### config.mk
export PLATFORM = ihp-sg13g2
export DESIGN_NAME = freq_meas_sched
export DESIGN_NICKNAME = d
export VERILOG_FILES = /design/src/rtl/freq_meas_sched.sv
export SDC_FILE = /design/constraint.sdc
export NUM_CORES = 1
export LEC_CHECK = 0
export ABC_AREA = 1
export ABC_CLOCK_PERIOD_IN_PS = 5400
export BUFFER_PORTS_ARGS = -buffer_cell sg13g2_buf_2
export CAP_MARGIN = 25
export CORE_MARGIN = 20
export CORE_UTILIZATION = 46
export DETAILED_ROUTE_END_ITERATION = 6
export PLACE_DENSITY = 0.62
export SLEW_MARGIN = 20
export SYNTH_ARGS = -nofsm -noshare
export SYNTH_HDL_FRONTEND = slang
export SYNTH_SLANG_ARGS = --single-unit
### constraint.sdc
create_clock -name I_ref_clk -period 5.4 [get_ports I_ref_clk]
set_input_delay 0.81 -clock I_ref_clk [delete_from_list [all_inputs] [get_ports I_ref_clk]]
set_output_delay 0.81 -clock I_ref_clk [all_outputs]
set_load 0.02 [all_outputs]
### src/rtl/freq_meas_sched.sv
// Round-robin scheduler for one shared gated clock counter; scales counts to Hz.
// Optional FREQ_SCHED_AVG_EN: four gate passes per grant, averaged result.
module freq_meas_sched #(
    parameter int SEL_W      = 2,
    parameter int CW         = 32,
    parameter int GATE_CYC   = 100000,
    parameter int SETTLE_CYC = 8,
    parameter int SYNC_CYC   = 4,
    parameter int SCALE      = 1000
) (
    input  logic                  I_ref_clk,
    input  logic                  reset,
    input  logic                  I_enable,
    input  logic [2**SEL_W-1:0]   I_req,
    output logic                  O_busy,
    output logic [SEL_W-1:0]      O_sel,
    output logic                  O_cnt_clr,
    output logic                  O_gate,
    input  logic [CW-1:0]         I_count,
    output logic                  O_res_valid,
    input  logic                  I_res_ready,
    output logic [SEL_W-1:0]      O_res_ch,
    output logic [CW-1:0]         O_res_freq,
    output logic                  O_res_ovf
);
    localparam int N_CH = 2**SEL_W;
    localparam logic [31:0] SETTLE_LD = 32'(SETTLE_CYC - 1);
    localparam logic [31:0] GATE_LD   = 32'(GATE_CYC - 1);
    localparam logic [31:0] SYNC_LD   = 32'(SYNC_CYC - 1);
`ifdef FREQ_SCHED_AVG_EN
    localparam int ACC_W = CW + 2;
`else
    localparam int ACC_W = CW;
`endif

    typedef enum logic [2:0] {
        S_IDLE,
        S_SETTLE,
        S_GATE,
        S_HOLD,
        S_CAPTURE,
        S_RESULT
    } state_t;

    state_t           state_q, state_d;
    logic [31:0]      cnt_q, cnt_d;
    logic [SEL_W-1:0] sel_q, sel_d;
    logic [SEL_W-1:0] ptr_q, ptr_d;
    logic [ACC_W-1:0] acc_q, acc_d;
    logic [SEL_W-1:0] res_ch_q, res_ch_d;
    logic [CW-1:0]    res_freq_q, res_freq_d;
    logic             res_ovf_q, res_ovf_d;
`ifdef FREQ_SCHED_AVG_EN
    logic [1:0]       pass_q, pass_d;
`endif

    logic             gnt_vld;
    logic [SEL_W-1:0] gnt_ch;
    logic [SEL_W-1:0] cand;
    logic [CW-1:0]    scaled;
    logic [2*CW-1:0]  prod;

    // Descending scan so the lowest offset from the pointer wins.
    always_comb begin
        gnt_vld = 1'b0;
        gnt_ch  = '0;
        cand    = '0;
        for (int i = N_CH - 1; i >= 0; i--) begin
            cand = ptr_q + SEL_W'(i);
            if (I_req[cand]) begin
                gnt_vld = 1'b1;
                gnt_ch  = cand;
            end
        end
    end

    always_comb begin
`ifdef FREQ_SCHED_AVG_EN
        scaled = acc_q[ACC_W-1:2];
`else
        scaled = acc_q;
`endif
        prod = (2*CW)'(scaled) * (2*CW)'(SCALE);
    end

    always_comb begin
        state_d    = state_q;
        cnt_d      = cnt_q;
        sel_d      = sel_q;
        ptr_d      = ptr_q;
        acc_d      = acc_q;
        res_ch_d   = res_ch_q;
        res_freq_d = res_freq_q;
        res_ovf_d  = res_ovf_q;
`ifdef FREQ_SCHED_AVG_EN
        pass_d     = pass_q;
`endif
        unique case (state_q)
            S_IDLE: begin
                if (I_enable && gnt_vld) begin
                    state_d = S_SETTLE;
                    sel_d   = gnt_ch;
                    ptr_d   = gnt_ch + SEL_W'(1);
                    cnt_d   = SETTLE_LD;
                    acc_d   = '0;
`ifdef FREQ_SCHED_AVG_EN
                    pass_d  = '0;
`endif
                end
            end
            S_SETTLE: begin
                if (cnt_q == '0) begin
                    state_d = S_GATE;
                    cnt_d   = GATE_LD;
                end else begin
                    cnt_d = cnt_q - 32'd1;
                end
            end
            S_GATE: begin
                if (cnt_q == '0) begin
                    state_d = S_HOLD;
                    cnt_d   = SYNC_LD;
                end else begin
                    cnt_d = cnt_q - 32'd1;
                end
            end
            S_HOLD: begin
                if (cnt_q == '0) begin
                    acc_d   = acc_q + ACC_W'(I_count);
                    state_d = S_CAPTURE;
`ifdef FREQ_SCHED_AVG_EN
                    // One-cycle settle between passes clears the counter.
                    if (pass_q != 2'd3) begin
                        pass_d  = pass_q + 2'd1;
                        state_d = S_SETTLE;
                        cnt_d   = '0;
                    end
`endif
                end else begin
                    cnt_d = cnt_q - 32'd1;
                end
            end
            S_CAPTURE: begin
                state_d  = S_RESULT;
                res_ch_d = sel_q;
                if (|prod[2*CW-1:CW]) begin
                    res_freq_d = '1;
                    res_ovf_d  = 1'b1;
                end else begin
                    res_freq_d = prod[CW-1:0];
                    res_ovf_d  = 1'b0;
                end
            end
            S_RESULT: begin
                if (I_res_ready) state_d = S_IDLE;
            end
            default: state_d = S_IDLE;
        endcase
        if (!I_enable && (state_q == S_SETTLE || state_q == S_GATE ||
                          state_q == S_HOLD || state_q == S_CAPTURE)) begin
            state_d = S_IDLE;
        end
    end

    always_ff @(posedge I_ref_clk or posedge reset) begin
        if (reset) begin
            state_q    <= S_IDLE;
            cnt_q      <= '0;
            sel_q      <= '0;
            ptr_q      <= '0;
            acc_q      <= '0;
            res_ch_q   <= '0;
            res_freq_q <= '0;
            res_ovf_q  <= 1'b0;
`ifdef FREQ_SCHED_AVG_EN
            pass_q     <= '0;
`endif
        end else begin
            state_q    <= state_d;
            cnt_q      <= cnt_d;
            sel_q      <= sel_d;
            ptr_q      <= ptr_d;
            acc_q      <= acc_d;
            res_ch_q   <= res_ch_d;
            res_freq_q <= res_freq_d;
            res_ovf_q  <= res_ovf_d;
`ifdef FREQ_SCHED_AVG_EN
            pass_q     <= pass_d;
`endif
        end
    end

    assign O_busy      = (state_q != S_IDLE);
    assign O_sel       = sel_q;
    assign O_gate      = (state_q == S_GATE);
    assign O_cnt_clr   = (state_q == S_IDLE) || (state_q == S_SETTLE) ||
                         (state_q == S_RESULT);
    assign O_res_valid = (state_q == S_RESULT);
    assign O_res_ch    = res_ch_q;
    assign O_res_freq  = res_freq_q;
    assign O_res_ovf   = res_ovf_q;
endmodule

==> results of run 1 <==
final timing paths:
check,start,endpoint,slack (ns),cells past startpoint
max in group asynchronous,reset,acc_q[17]$_DFFE_PP0P_,3.43,6
worst min register to register,cnt_q[31]$_DFFE_PP0P_,cnt_q[31]$_DFFE_PP0P_,0.28,2
worst min-delay path,cnt_q[31]$_DFFE_PP0P_,cnt_q[31]$_DFFE_PP0P_,0.28,2
worst max register to register,cnt_q[0]$_DFFE_PP0P_,acc_q[10]$_DFFE_PP0P_,1.09,50
min in group asynchronous,reset,cnt_q[1]$_DFFE_PP0P_,0.81,2
worst max-delay path,cnt_q[0]$_DFFE_PP0P_,acc_q[10]$_DFFE_PP0P_,1.09,50
tightest hold or removal path: cells and delay by family, from the launching register on:
| kind | cells | cell delay, ns |
|---|---|---|
| flip-flops | 1 | 0.16 |
| buffers and inverters | 1 | 0.05 |
| AO/OA/AOI/OAI | 1 | 0.04 |
through the flow:
stage                     cell area [um2]  instances  worst slack, ns  util [%]  hold WS [ns]
after floorplan                     21800       1942             2.11         -         0.261
after global placement              22000       2022             1.19      47.9         0.279
after detailed placement            22000       2022             1.13      47.9         0.275
after CTS                           22800       2048             1.10      49.7         0.284
after global routing                22800       2048            0.606      49.7         0.293
final                               22800       2048             1.09      49.7         0.283
sequential cells by signal, summed over array words and instances, names as in the netlist:
register    flops
acc_q          32
O_res_ch        2
state_q         3
cnt_q          32
ptr_q           2
O_res_freq     30
O_sel           2
kinds of logic after synthesis:
kind of cell    after synthesis  share of synthesized area [%]
compound gates              286                           13.0
simple gates                994                           37.4
flops                       103                           23.2
buf+inv                     337                           11.6
xor+xnor                    222                           14.8
cell usage after synthesis:
library cell,n
inv_4,4
nand2b_1,85
buf_8,18
nand2_2,16
dfrbpq_1,103
xnor2_1,146
and3_1,1
buf_2,12
nand4_1,5
nor2_2,21
nor3_2,2
a22oi_1,10
buf_4,10
or2_1,2
a21o_1,55
a21oi_2,1
xor2_1,76
inv_2,19
inv_1,243
nor2_1,152
o21ai_1,104
nor3_1,20
and2_1,25
nand3_1,136
a221oi_1,3
nand2b_2,4
nor4_1,2
buf_1,24
nor2b_1,117
nand3b_1,4
nand2_1,402
inv_8,2
buf_16,2
a21oi_1,113
dlygate4sd2_1,3
routing by layer:
layer / routed length (um) / global-route usage (%) / share of wire, %
Metal5: 0 / 0 / 0
Metal4: 610 / 0 / 1.5
Metal3: 18600 / 14.1 / 47
Metal2: 20700 / 18.8 / 52
area by class of cell:
type | instances | area (um2)
sequential | 103 | 5050
clock buffer | 17 | 749
timing repair buffer | 149 | 1230
fill | 2871 | 23100
clock inverter | 9 | 49.0
multi-input combinational | 1502 | 14200
inverter | 268 | 1540
power groups by stage:
stage / clock [mW] / sequential, mW / combinational (mW)
5_1_grt: 0.741 / 1.50 / 1.74
2_1_floorplan: 0 / 1.51 / 1.25
3_5_place_dp: 0 / 1.49 / 1.55
6_report: 0.695 / 1.48 / 1.55
3_3_place_gp: 0 / 1.49 / 1.53
4_1_cts: 0.709 / 1.48 / 1.56
==> impl_metrics.tcl, run 1 <==
set metrics [dict create \
    outcome "finished with violations" \
    io_pins 81 \
    power.switching_mw 1.25 \
    clock-sinks 103 \
    diodes 0 \
    power-per-cell-area_mw_per_mm2 163 \
    finalCritPeriodShare_pct 79.8 \
    yosys-top-cells-area "dfrbpq_1 23%, nand2_1 13%, xnor2_1 9.7%" \
    period_minus_slack_ns 4.31 \
    fin_skew_ns 0.0163 \
    cts-root-buf "buf_8" \
    htreeDepth 4 \
    slew_viol_final 0 \
    grt_antenna_before_repair 0 \
    drt_iter0_drc 446 \
    worstPathArrival_ns 4.48 \
    grt_pass1_wl_um 66000 \
    globalRouteOverflowTotal 0 \
    crit_path_max_incr_delay_ns 0.27 \
    gp_congestion 0.476 \
    dieArea_mm2 0.0663 \
    nWellTaps 0 \
    tns_ns 0 \
    syn_inst 1942 \
    critPathTopFamily "simple AND/OR/NAND/NOR gates" \
    fmax_ghz 0.232 \
    power_frac_comb_pct 41.7 \
    required_ns 5.57 \
    tightest_slew_ns 0.850 \
    io_buffers 80 \
    path_max_fanout 8 \
    leakagePower_nw 1530 \
    first_pass_iters 4 \
    hold_buffers 0 \
    hold_class "reg -> reg" \
    area_delta_synth_final_pct 4.77 \
    path_buf_inv 18 \
    grt_max_degree 17 \
    synth.largest_area_cell "dfrbpq_1" \
    crit_slowest_cell "buf_1" \
    post-cts-setup-buffers 0 \
    ys_ff_latch 103 \
    finalPower_mw 3.72 \
    drv_fanout 1 \
    finalNetCount 2081 \
    grt_pass1_vias 11500 \
    p_seq_share_pct 39.6 \
    switching_share_pct 33.6 \
    slew_headroom_pct 66.1 \
    cap_viol_max_count 0 \
    rsz0062_at_grt "false" \
    dp_hpwl_um 33600 \
    mostFrequentLayoutCell "nand2_1" \
    ys_warn_count 1 \
    clk_latency_ns 0.31 \
    cts.path.max_buffers 2 \
    path_clk_slew_ns 0.03 \
    p_int_mw 2.47 \
    cts_resized 0 \
    start_kind "flop" \
    viasPerCell 5.57 \
    drtAntennaViolNets 0 \
    yosysUniqueCellTypes 35 \
    drive_gt1_share_pct 8.15 \
    ir_drop_mv 2.81 \
    rows 56 \
    final_cell_mix "402 x nand2_1, 252 x inv_1, 152 x nor2_1" \
    die_h_um 258 \
    cts_tree "built" \
    path_class "reg -> reg" \
    numCtsBuffers 17 \
    wl_um 40000 \
    drc 0 \
    gr-usage-all-layers_pct 8.12 \
    pwr-share-clk_pct 18.7 \
    critPathMostFrequentCell "nor2_2" \
    violations "max-fanout violations" \
    avgSynthCellArea_um2 11.2 \
    coreArea_mm2 0.0459 \
    syn_nets 1982 \
    start_util_pct 47.4 \
    synth_area_mm2 0.0218 \
    yosysSeqAreaShare_pct 23.2 \
    setup_violations 0 \
    finalHoldViolations 0 \
    synth_top_area_share_pct 23.2 \
    routedWlPerCell_um 19.5 \
    num_vias 11400 \
    die_w_um 258 \
    cp-end-kind "flop" \
]
Note: power is estimated with default switching activity, not from simulation.
==> run 2: changes to the inputs <==
- ABC_CLOCK_PERIOD_IN_PS: 5400 -> 4300
- clock period: 5.4 -> 4.3 ns (I/O delays scaled with it)
==> run 2 against run 1 <==
  * Clock power up 28%
  * Clock-buffer cell count unchanged
  * Critical path type unchanged
  * Worst setup slack worse by 0.61 ns
  * Non-clock buffer count up 5
  * Wire length up 1.6%
  * Utilization up 0.13 points
  * The flow still finishes with violations (max-fanout violations)
  * Combinational power up 25%
==> impl_metrics.tcl, run 2 (same netlist as run 1, synthesis figures left out) <==
set metrics [dict create \
    num_vias 11400 \
    grt_pass1_wl_um 65500 \
    viasPerCell 5.57 \
    path_max_fanout 8 \
    place_ws_ns 0.310 \
    dr_wl_metal4_um 630 \
    ir_drop_mv 4.08 \
    area_delta_synth_final_pct 5.05 \
    grt_antenna_before_repair 0 \
    cts.path.max_buffers 2 \
    finalCritPeriodShare_pct 88.7 \
    routedWlPerCell_um 19.8 \
    wl_metal2_um 21200 \
    metal3_length_um 18800 \
    slew_viol_final 0 \
    mostFrequentLayoutCell "nand2_1" \
    final_cell_mix "401 x nand2_1, 252 x inv_1, 152 x nor2_1" \
    diodes 0 \
    die_h_um 258 \
    cts_tree "built" \
    finalWorstSetupSlack_ns 0.486 \
    slew_headroom_pct 88.6 \
    rows 56 \
    start_util_pct 47.4 \
    drc 0 \
    tightest_slew_ns 0.286 \
    grt_max_degree 17 \
    nWellTaps 0 \
    reg2reg_from "cnt_q[0]$_DFFE_PP0P_" \
    reg2reg_to "acc_q[0]$_DFFE_PP0P_" \
    crit_path_max_incr_delay_ns 0.23 \
    first_pass_iters 4 \
    drive_gt1_share_pct 8.67 \
    io_buffers 80 \
    outcome "finished with violations" \
    path_clk_slew_ns 0.03 \
    start_kind "flop" \
    reg2reg_depth 49 \
    fmax_ghz 0.262 \
    hold_depth 2 \
    gp_congestion 0.475 \
    power-per-cell-area_mw_per_mm2 206 \
    drt_iter0_drc 440 \
    r2r_slack_ns 0.49 \
    hold_class "reg -> reg" \
    numCtsBuffers 17 \
    nFillCells 2942 \
    violations "max-fanout violations" \
    holdPathEnd "cnt_q[31]$_DFFE_PP0P_" \
    drv_fanout 1 \
    drtAntennaViolNets 0 \
    htreeDepth 4 \
    grt_pass1_vias 11500 \
    required_ns 4.48 \
    setup_violations 0 \
    min_from "cnt_q[31]$_DFFE_PP0P_" \
    crit_slowest_cell "buf_1" \
    final_util_pct 49.8 \
    finalHoldViolations 0 \
    hold_buffers 0 \
    io_pins 81 \
    dp_hpwl_um 33800 \
    cp-end-kind "flop" \
    holdWs_ns 0.292 \
    finalNetCount 2086 \
    period_minus_slack_ns 3.81 \
    critPathMostFrequentCell "nor2_2" \
    cts-root-buf "buf_8" \
    globalRouteOverflowTotal 0 \
    clk_latency_ns 0.30 \
    fin_skew_ns 0.00676 \
    gr-usage-all-layers_pct 8.08 \
    cap_viol_max_count 0 \
    leakagePower_nw 1510 \
    path_class "reg -> reg" \
    wl_um 40600 \
    dieArea_mm2 0.0663 \
    worstPathArrival_ns 3.99 \
    critPathLaunch "cnt_q[0]$_DFFE_PP0P_" \
    die_w_um 258 \
    clock-sinks 103 \
    rsz0062_at_grt "true" \
    coreArea_mm2 0.0459 \
]
-- run 2: repair_timing --
item	4_1_cts	5_1_grt
gates resized for setup	0	10
endpoints found under the setup margin	0	45
setup buffers	0	3
-- run 2: worst max-delay path: cells and delay by family (launching register included) --
| kind | cells | cell delay [ns] |
|---|---|---|
| AOI/OAI and AO/OA | 2 | 0.17 |
| and+or+nand+nor | 31 | 2.43 |
| DFF | 1 | 0.21 |
| buffers and inverters | 16 | 0.88 |
-- run 2: per-layer routing --
| metal | part of all wire [%] | GRT usage [%] |
|---|---|---|
| Metal4 | 1.6 | 0.0395 |
| Metal5 | 0.037 | 0 |
| Metal3 | 46 | 14.1 |
| Metal2 | 52 | 18.7 |
-- run 2: area by class of cell --
type	instances	area [um2]	share of cell area, %
multi-input combinational	1502	14200	62.1
sequential	103	5050	22.1
inverter	268	1540	6.73
timing repair buffer	154	1280	5.60
clock buffer	17	749	3.28
clock inverter	9	49.0	0.214
-- run 2: worst max path at each step --
stage	endpoint	cells after the start
floorplan	cnt_q[8]$_DFFE_PP0P_	50
global placement	O_res_freq[8]$_DFFE_PP0P_	43
detailed placement	O_res_freq[8]$_DFFE_PP0P_	43
CTS	O_res_freq[7]$_DFFE_PP0P_	43
global route	O_res_freq[5]$_DFFE_PP0P_	36
finish	acc_q[0]$_DFFE_PP0P_	49
-- run 2: report_power, final --
part / switching, mW / total [mW] / internal, mW
clock: 0.325 / 0.890 / 0.564
combinational: 1.12 / 1.94 / 0.821
sequential: 0.163 / 1.88 / 1.72
total: 1.61 / 4.71 / 3.10
-- run 2: metrics by stage --
step / setup TNS (ns) / cell area, um2 / instances / power, mW
floorplan: 0 / 21800 / 1942 / 3.47
global placement: 0 / 22000 / 2024 / 3.81
detailed placement: 0 / 22000 / 2024 / 3.84
CTS: 0 / 22800 / 2050 / 4.74
global route: -0.00496 / 22900 / 2053 / 5.02
finish: 0 / 22900 / 2053 / 4.71
==> run 3: changes to the inputs <==
- CORE_ASPECT_RATIO: default -> 1.4
==> run 3 against run 2 <==
  * Hold slack barely moved
  * Via count rose by 0.31%
  * Sequential power barely moved
  * Die area rose by 0.37%
  * Critical endpoint is now acc_q[8]$_DFFE_PP0P_
  * Clock-buffer cell count did not move
  * Worst setup slack got worse by 0.023 ns
  * Combinational power barely moved
  * The run still ends with max-fanout violations unresolved
  * First-iteration DRC count rose by 17%
  * Sequential share of layout area fell by 0.10 points
  * Wire length fell by 0.86%
  * Global-route usage fell by 0.12 points
  * Critical path depth rose by 1
==> impl_metrics.tcl, run 3 (same netlist as run 1, synthesis figures left out) <==
set metrics [dict create \
    hold_class "reg -> reg" \
    hold_buffers 0 \
    setup_violations 0 \
    tightest_slew_ns 0.341 \
    p_int_mw 3.11 \
    routedWlPerCell_um 19.5 \
    dpl.cell_count 2024 \
    crit_path_max_incr_delay_ns 0.21 \
    finalPower_mw 4.71 \
    path_class "reg -> reg" \
    power-per-cell-area_mw_per_mm2 205 \
    cp-end-kind "flop" \
    power_frac_comb_pct 41.6 \
    gp_congestion 0.497 \
    die_w_um 224 \
    globalRouteOverflowTotal 0 \
    mostFrequentLayoutCell "nand2_1" \
    worstPathArrival_ns 4.01 \
    cap_viol_max_count 0 \
    slew_viol_final 0 \
    outcome "finished with violations" \
    nFillCells 2954 \
    dieArea_mm2 0.0666 \
    ir_drop_mv 4.67 \
    clock-sinks 103 \
    first_pass_iters 4 \
    p_seq_share_pct 39.7 \
    drtAntennaViolNets 0 \
    path_max_fanout 8 \
    finalCritPeriodShare_pct 89.2 \
    nWellTaps 0 \
    cts.path.max_buffers 2 \
    drc 0 \
    switching_share_pct 33.9 \
    rows 67 \
    drive_gt1_share_pct 8.82 \
    required_ns 4.48 \
    start_util_pct 46.9 \
    die_h_um 297 \
    finalNetCount 2096 \
    io_pins 81 \
    drt_iter0_drc 514 \
    diodes 0 \
    path_clk_slew_ns 0.03 \
    grt_antenna_before_repair 0 \
    leakagePower_nw 1540 \
    start_kind "flop" \
    cts-root-buf "buf_8" \
    holdWs_ns 0.292 \
    fin_skew_ns 0.0171 \
    viasPerCell 5.56 \
    area_delta_synth_final_pct 5.57 \
    io_buffers 80 \
    clk_latency_ns 0.31 \
    fin_cells 2063 \
    num_vias 11500 \
    finalHoldViolations 0 \
    final_cell_mix "399 x nand2_1, 252 x inv_1, 151 x nor2_1" \
    crit_slowest_cell "dfrbpq_1" \
    grt_pass1_wl_um 64400 \
    rsz0062_at_grt "false" \
    power.switching_mw 1.59 \
    critPathMostFrequentCell "nor2_2" \
    drv_fanout 1 \
    tns_ns 0 \
    violations "max-fanout violations" \
    htreeDepth 4 \
    coreArea_mm2 0.0464 \
    numCtsBuffers 17 \
    grt_max_degree 17 \
    gr-usage-all-layers_pct 7.96 \
    cts_tree "built" \
    pwr-share-clk_pct 18.7 \
    fmax_ghz 0.261 \
    dp_hpwl_um 33900 \
    grt_pass1_vias 11100 \
    wl_um 40300 \
    period_minus_slack_ns 3.84 \
    slew_headroom_pct 86.4 \
]
==> run 3: timing repair <==
item                       CTS  global route
resized for setup            0            15
setup endpoints to repair    0            38
setup buffers                0            13
==> run 3: power by group through the flow <==
stage                     clock network (mW)  logic [mW]  registers, mW
after floorplan                            0        1.57           1.90
after global placement                     0        1.92           1.88
after detailed placement                   0        1.94           1.89
after CTS                              0.901        1.95           1.87
after global routing                   0.937        2.18           1.90
final                                  0.881        1.96           1.87
==> run 3: area by class of cell <==
cell class                 instances  area [um2]  share of cell area, %
clock inverter                     9        49.0                  0.213
sequential                       103        5050                   22.0
clock buffer                      17         749                   3.26
inverter                         268        1540                   6.70
multi-input combinational       1502       14200                   61.9
timing repair buffer             164        1370                   5.97
==> run 3: per-layer routing <==
metal / up-vias / wire length (um) / track usage (%)
Metal3: 190 / 15200 / 11.3
Metal2: 4923 / 23900 / 21.6
Metal1: 6367 / - / -
Metal5: - / 0 / 0
Metal4: 0 / 1120 / 0.125
==> run 3: per-stage QoR <==
stage	area [um2]	util, %	worst slack (ns)
4_1_cts	22800	49.2	0.292
3_3_place_gp	22000	47.5	0.391
2_1_floorplan	21800	-	1.01
5_1_grt	23000	49.5	0.00202
6_report	23000	49.5	0.463
3_5_place_dp	22000	47.5	0.322
==> run 3: critical path, delay by kind of cell (launching register included) <==
kind	cells	cell delay, ns
simple gates	31	2.36
buf+inv	18	1.07
flops	1	0.21
compound gates	1	0.05
==> run 3: final timing paths <==
kind                                       startpoint  slack, ns  cells past startpoint                     to
worst max-delay path             cnt_q[0]$_DFFE_PP0P_       0.46                     50   acc_q[8]$_DFFE_PP0P_
worst min-delay path            cnt_q[31]$_DFFE_PP0P_       0.29                      2  cnt_q[31]$_DFFE_PP0P_
worst max register to register   cnt_q[0]$_DFFE_PP0P_       0.46                     50   acc_q[8]$_DFFE_PP0P_
worst min register to register  cnt_q[31]$_DFFE_PP0P_       0.29                      2  cnt_q[31]$_DFFE_PP0P_
max in group asynchronous                       reset       2.52                      6   acc_q[0]$_DFFE_PP0P_
min in group asynchronous                       reset       0.71                      2  cnt_q[31]$_DFFE_PP0P_
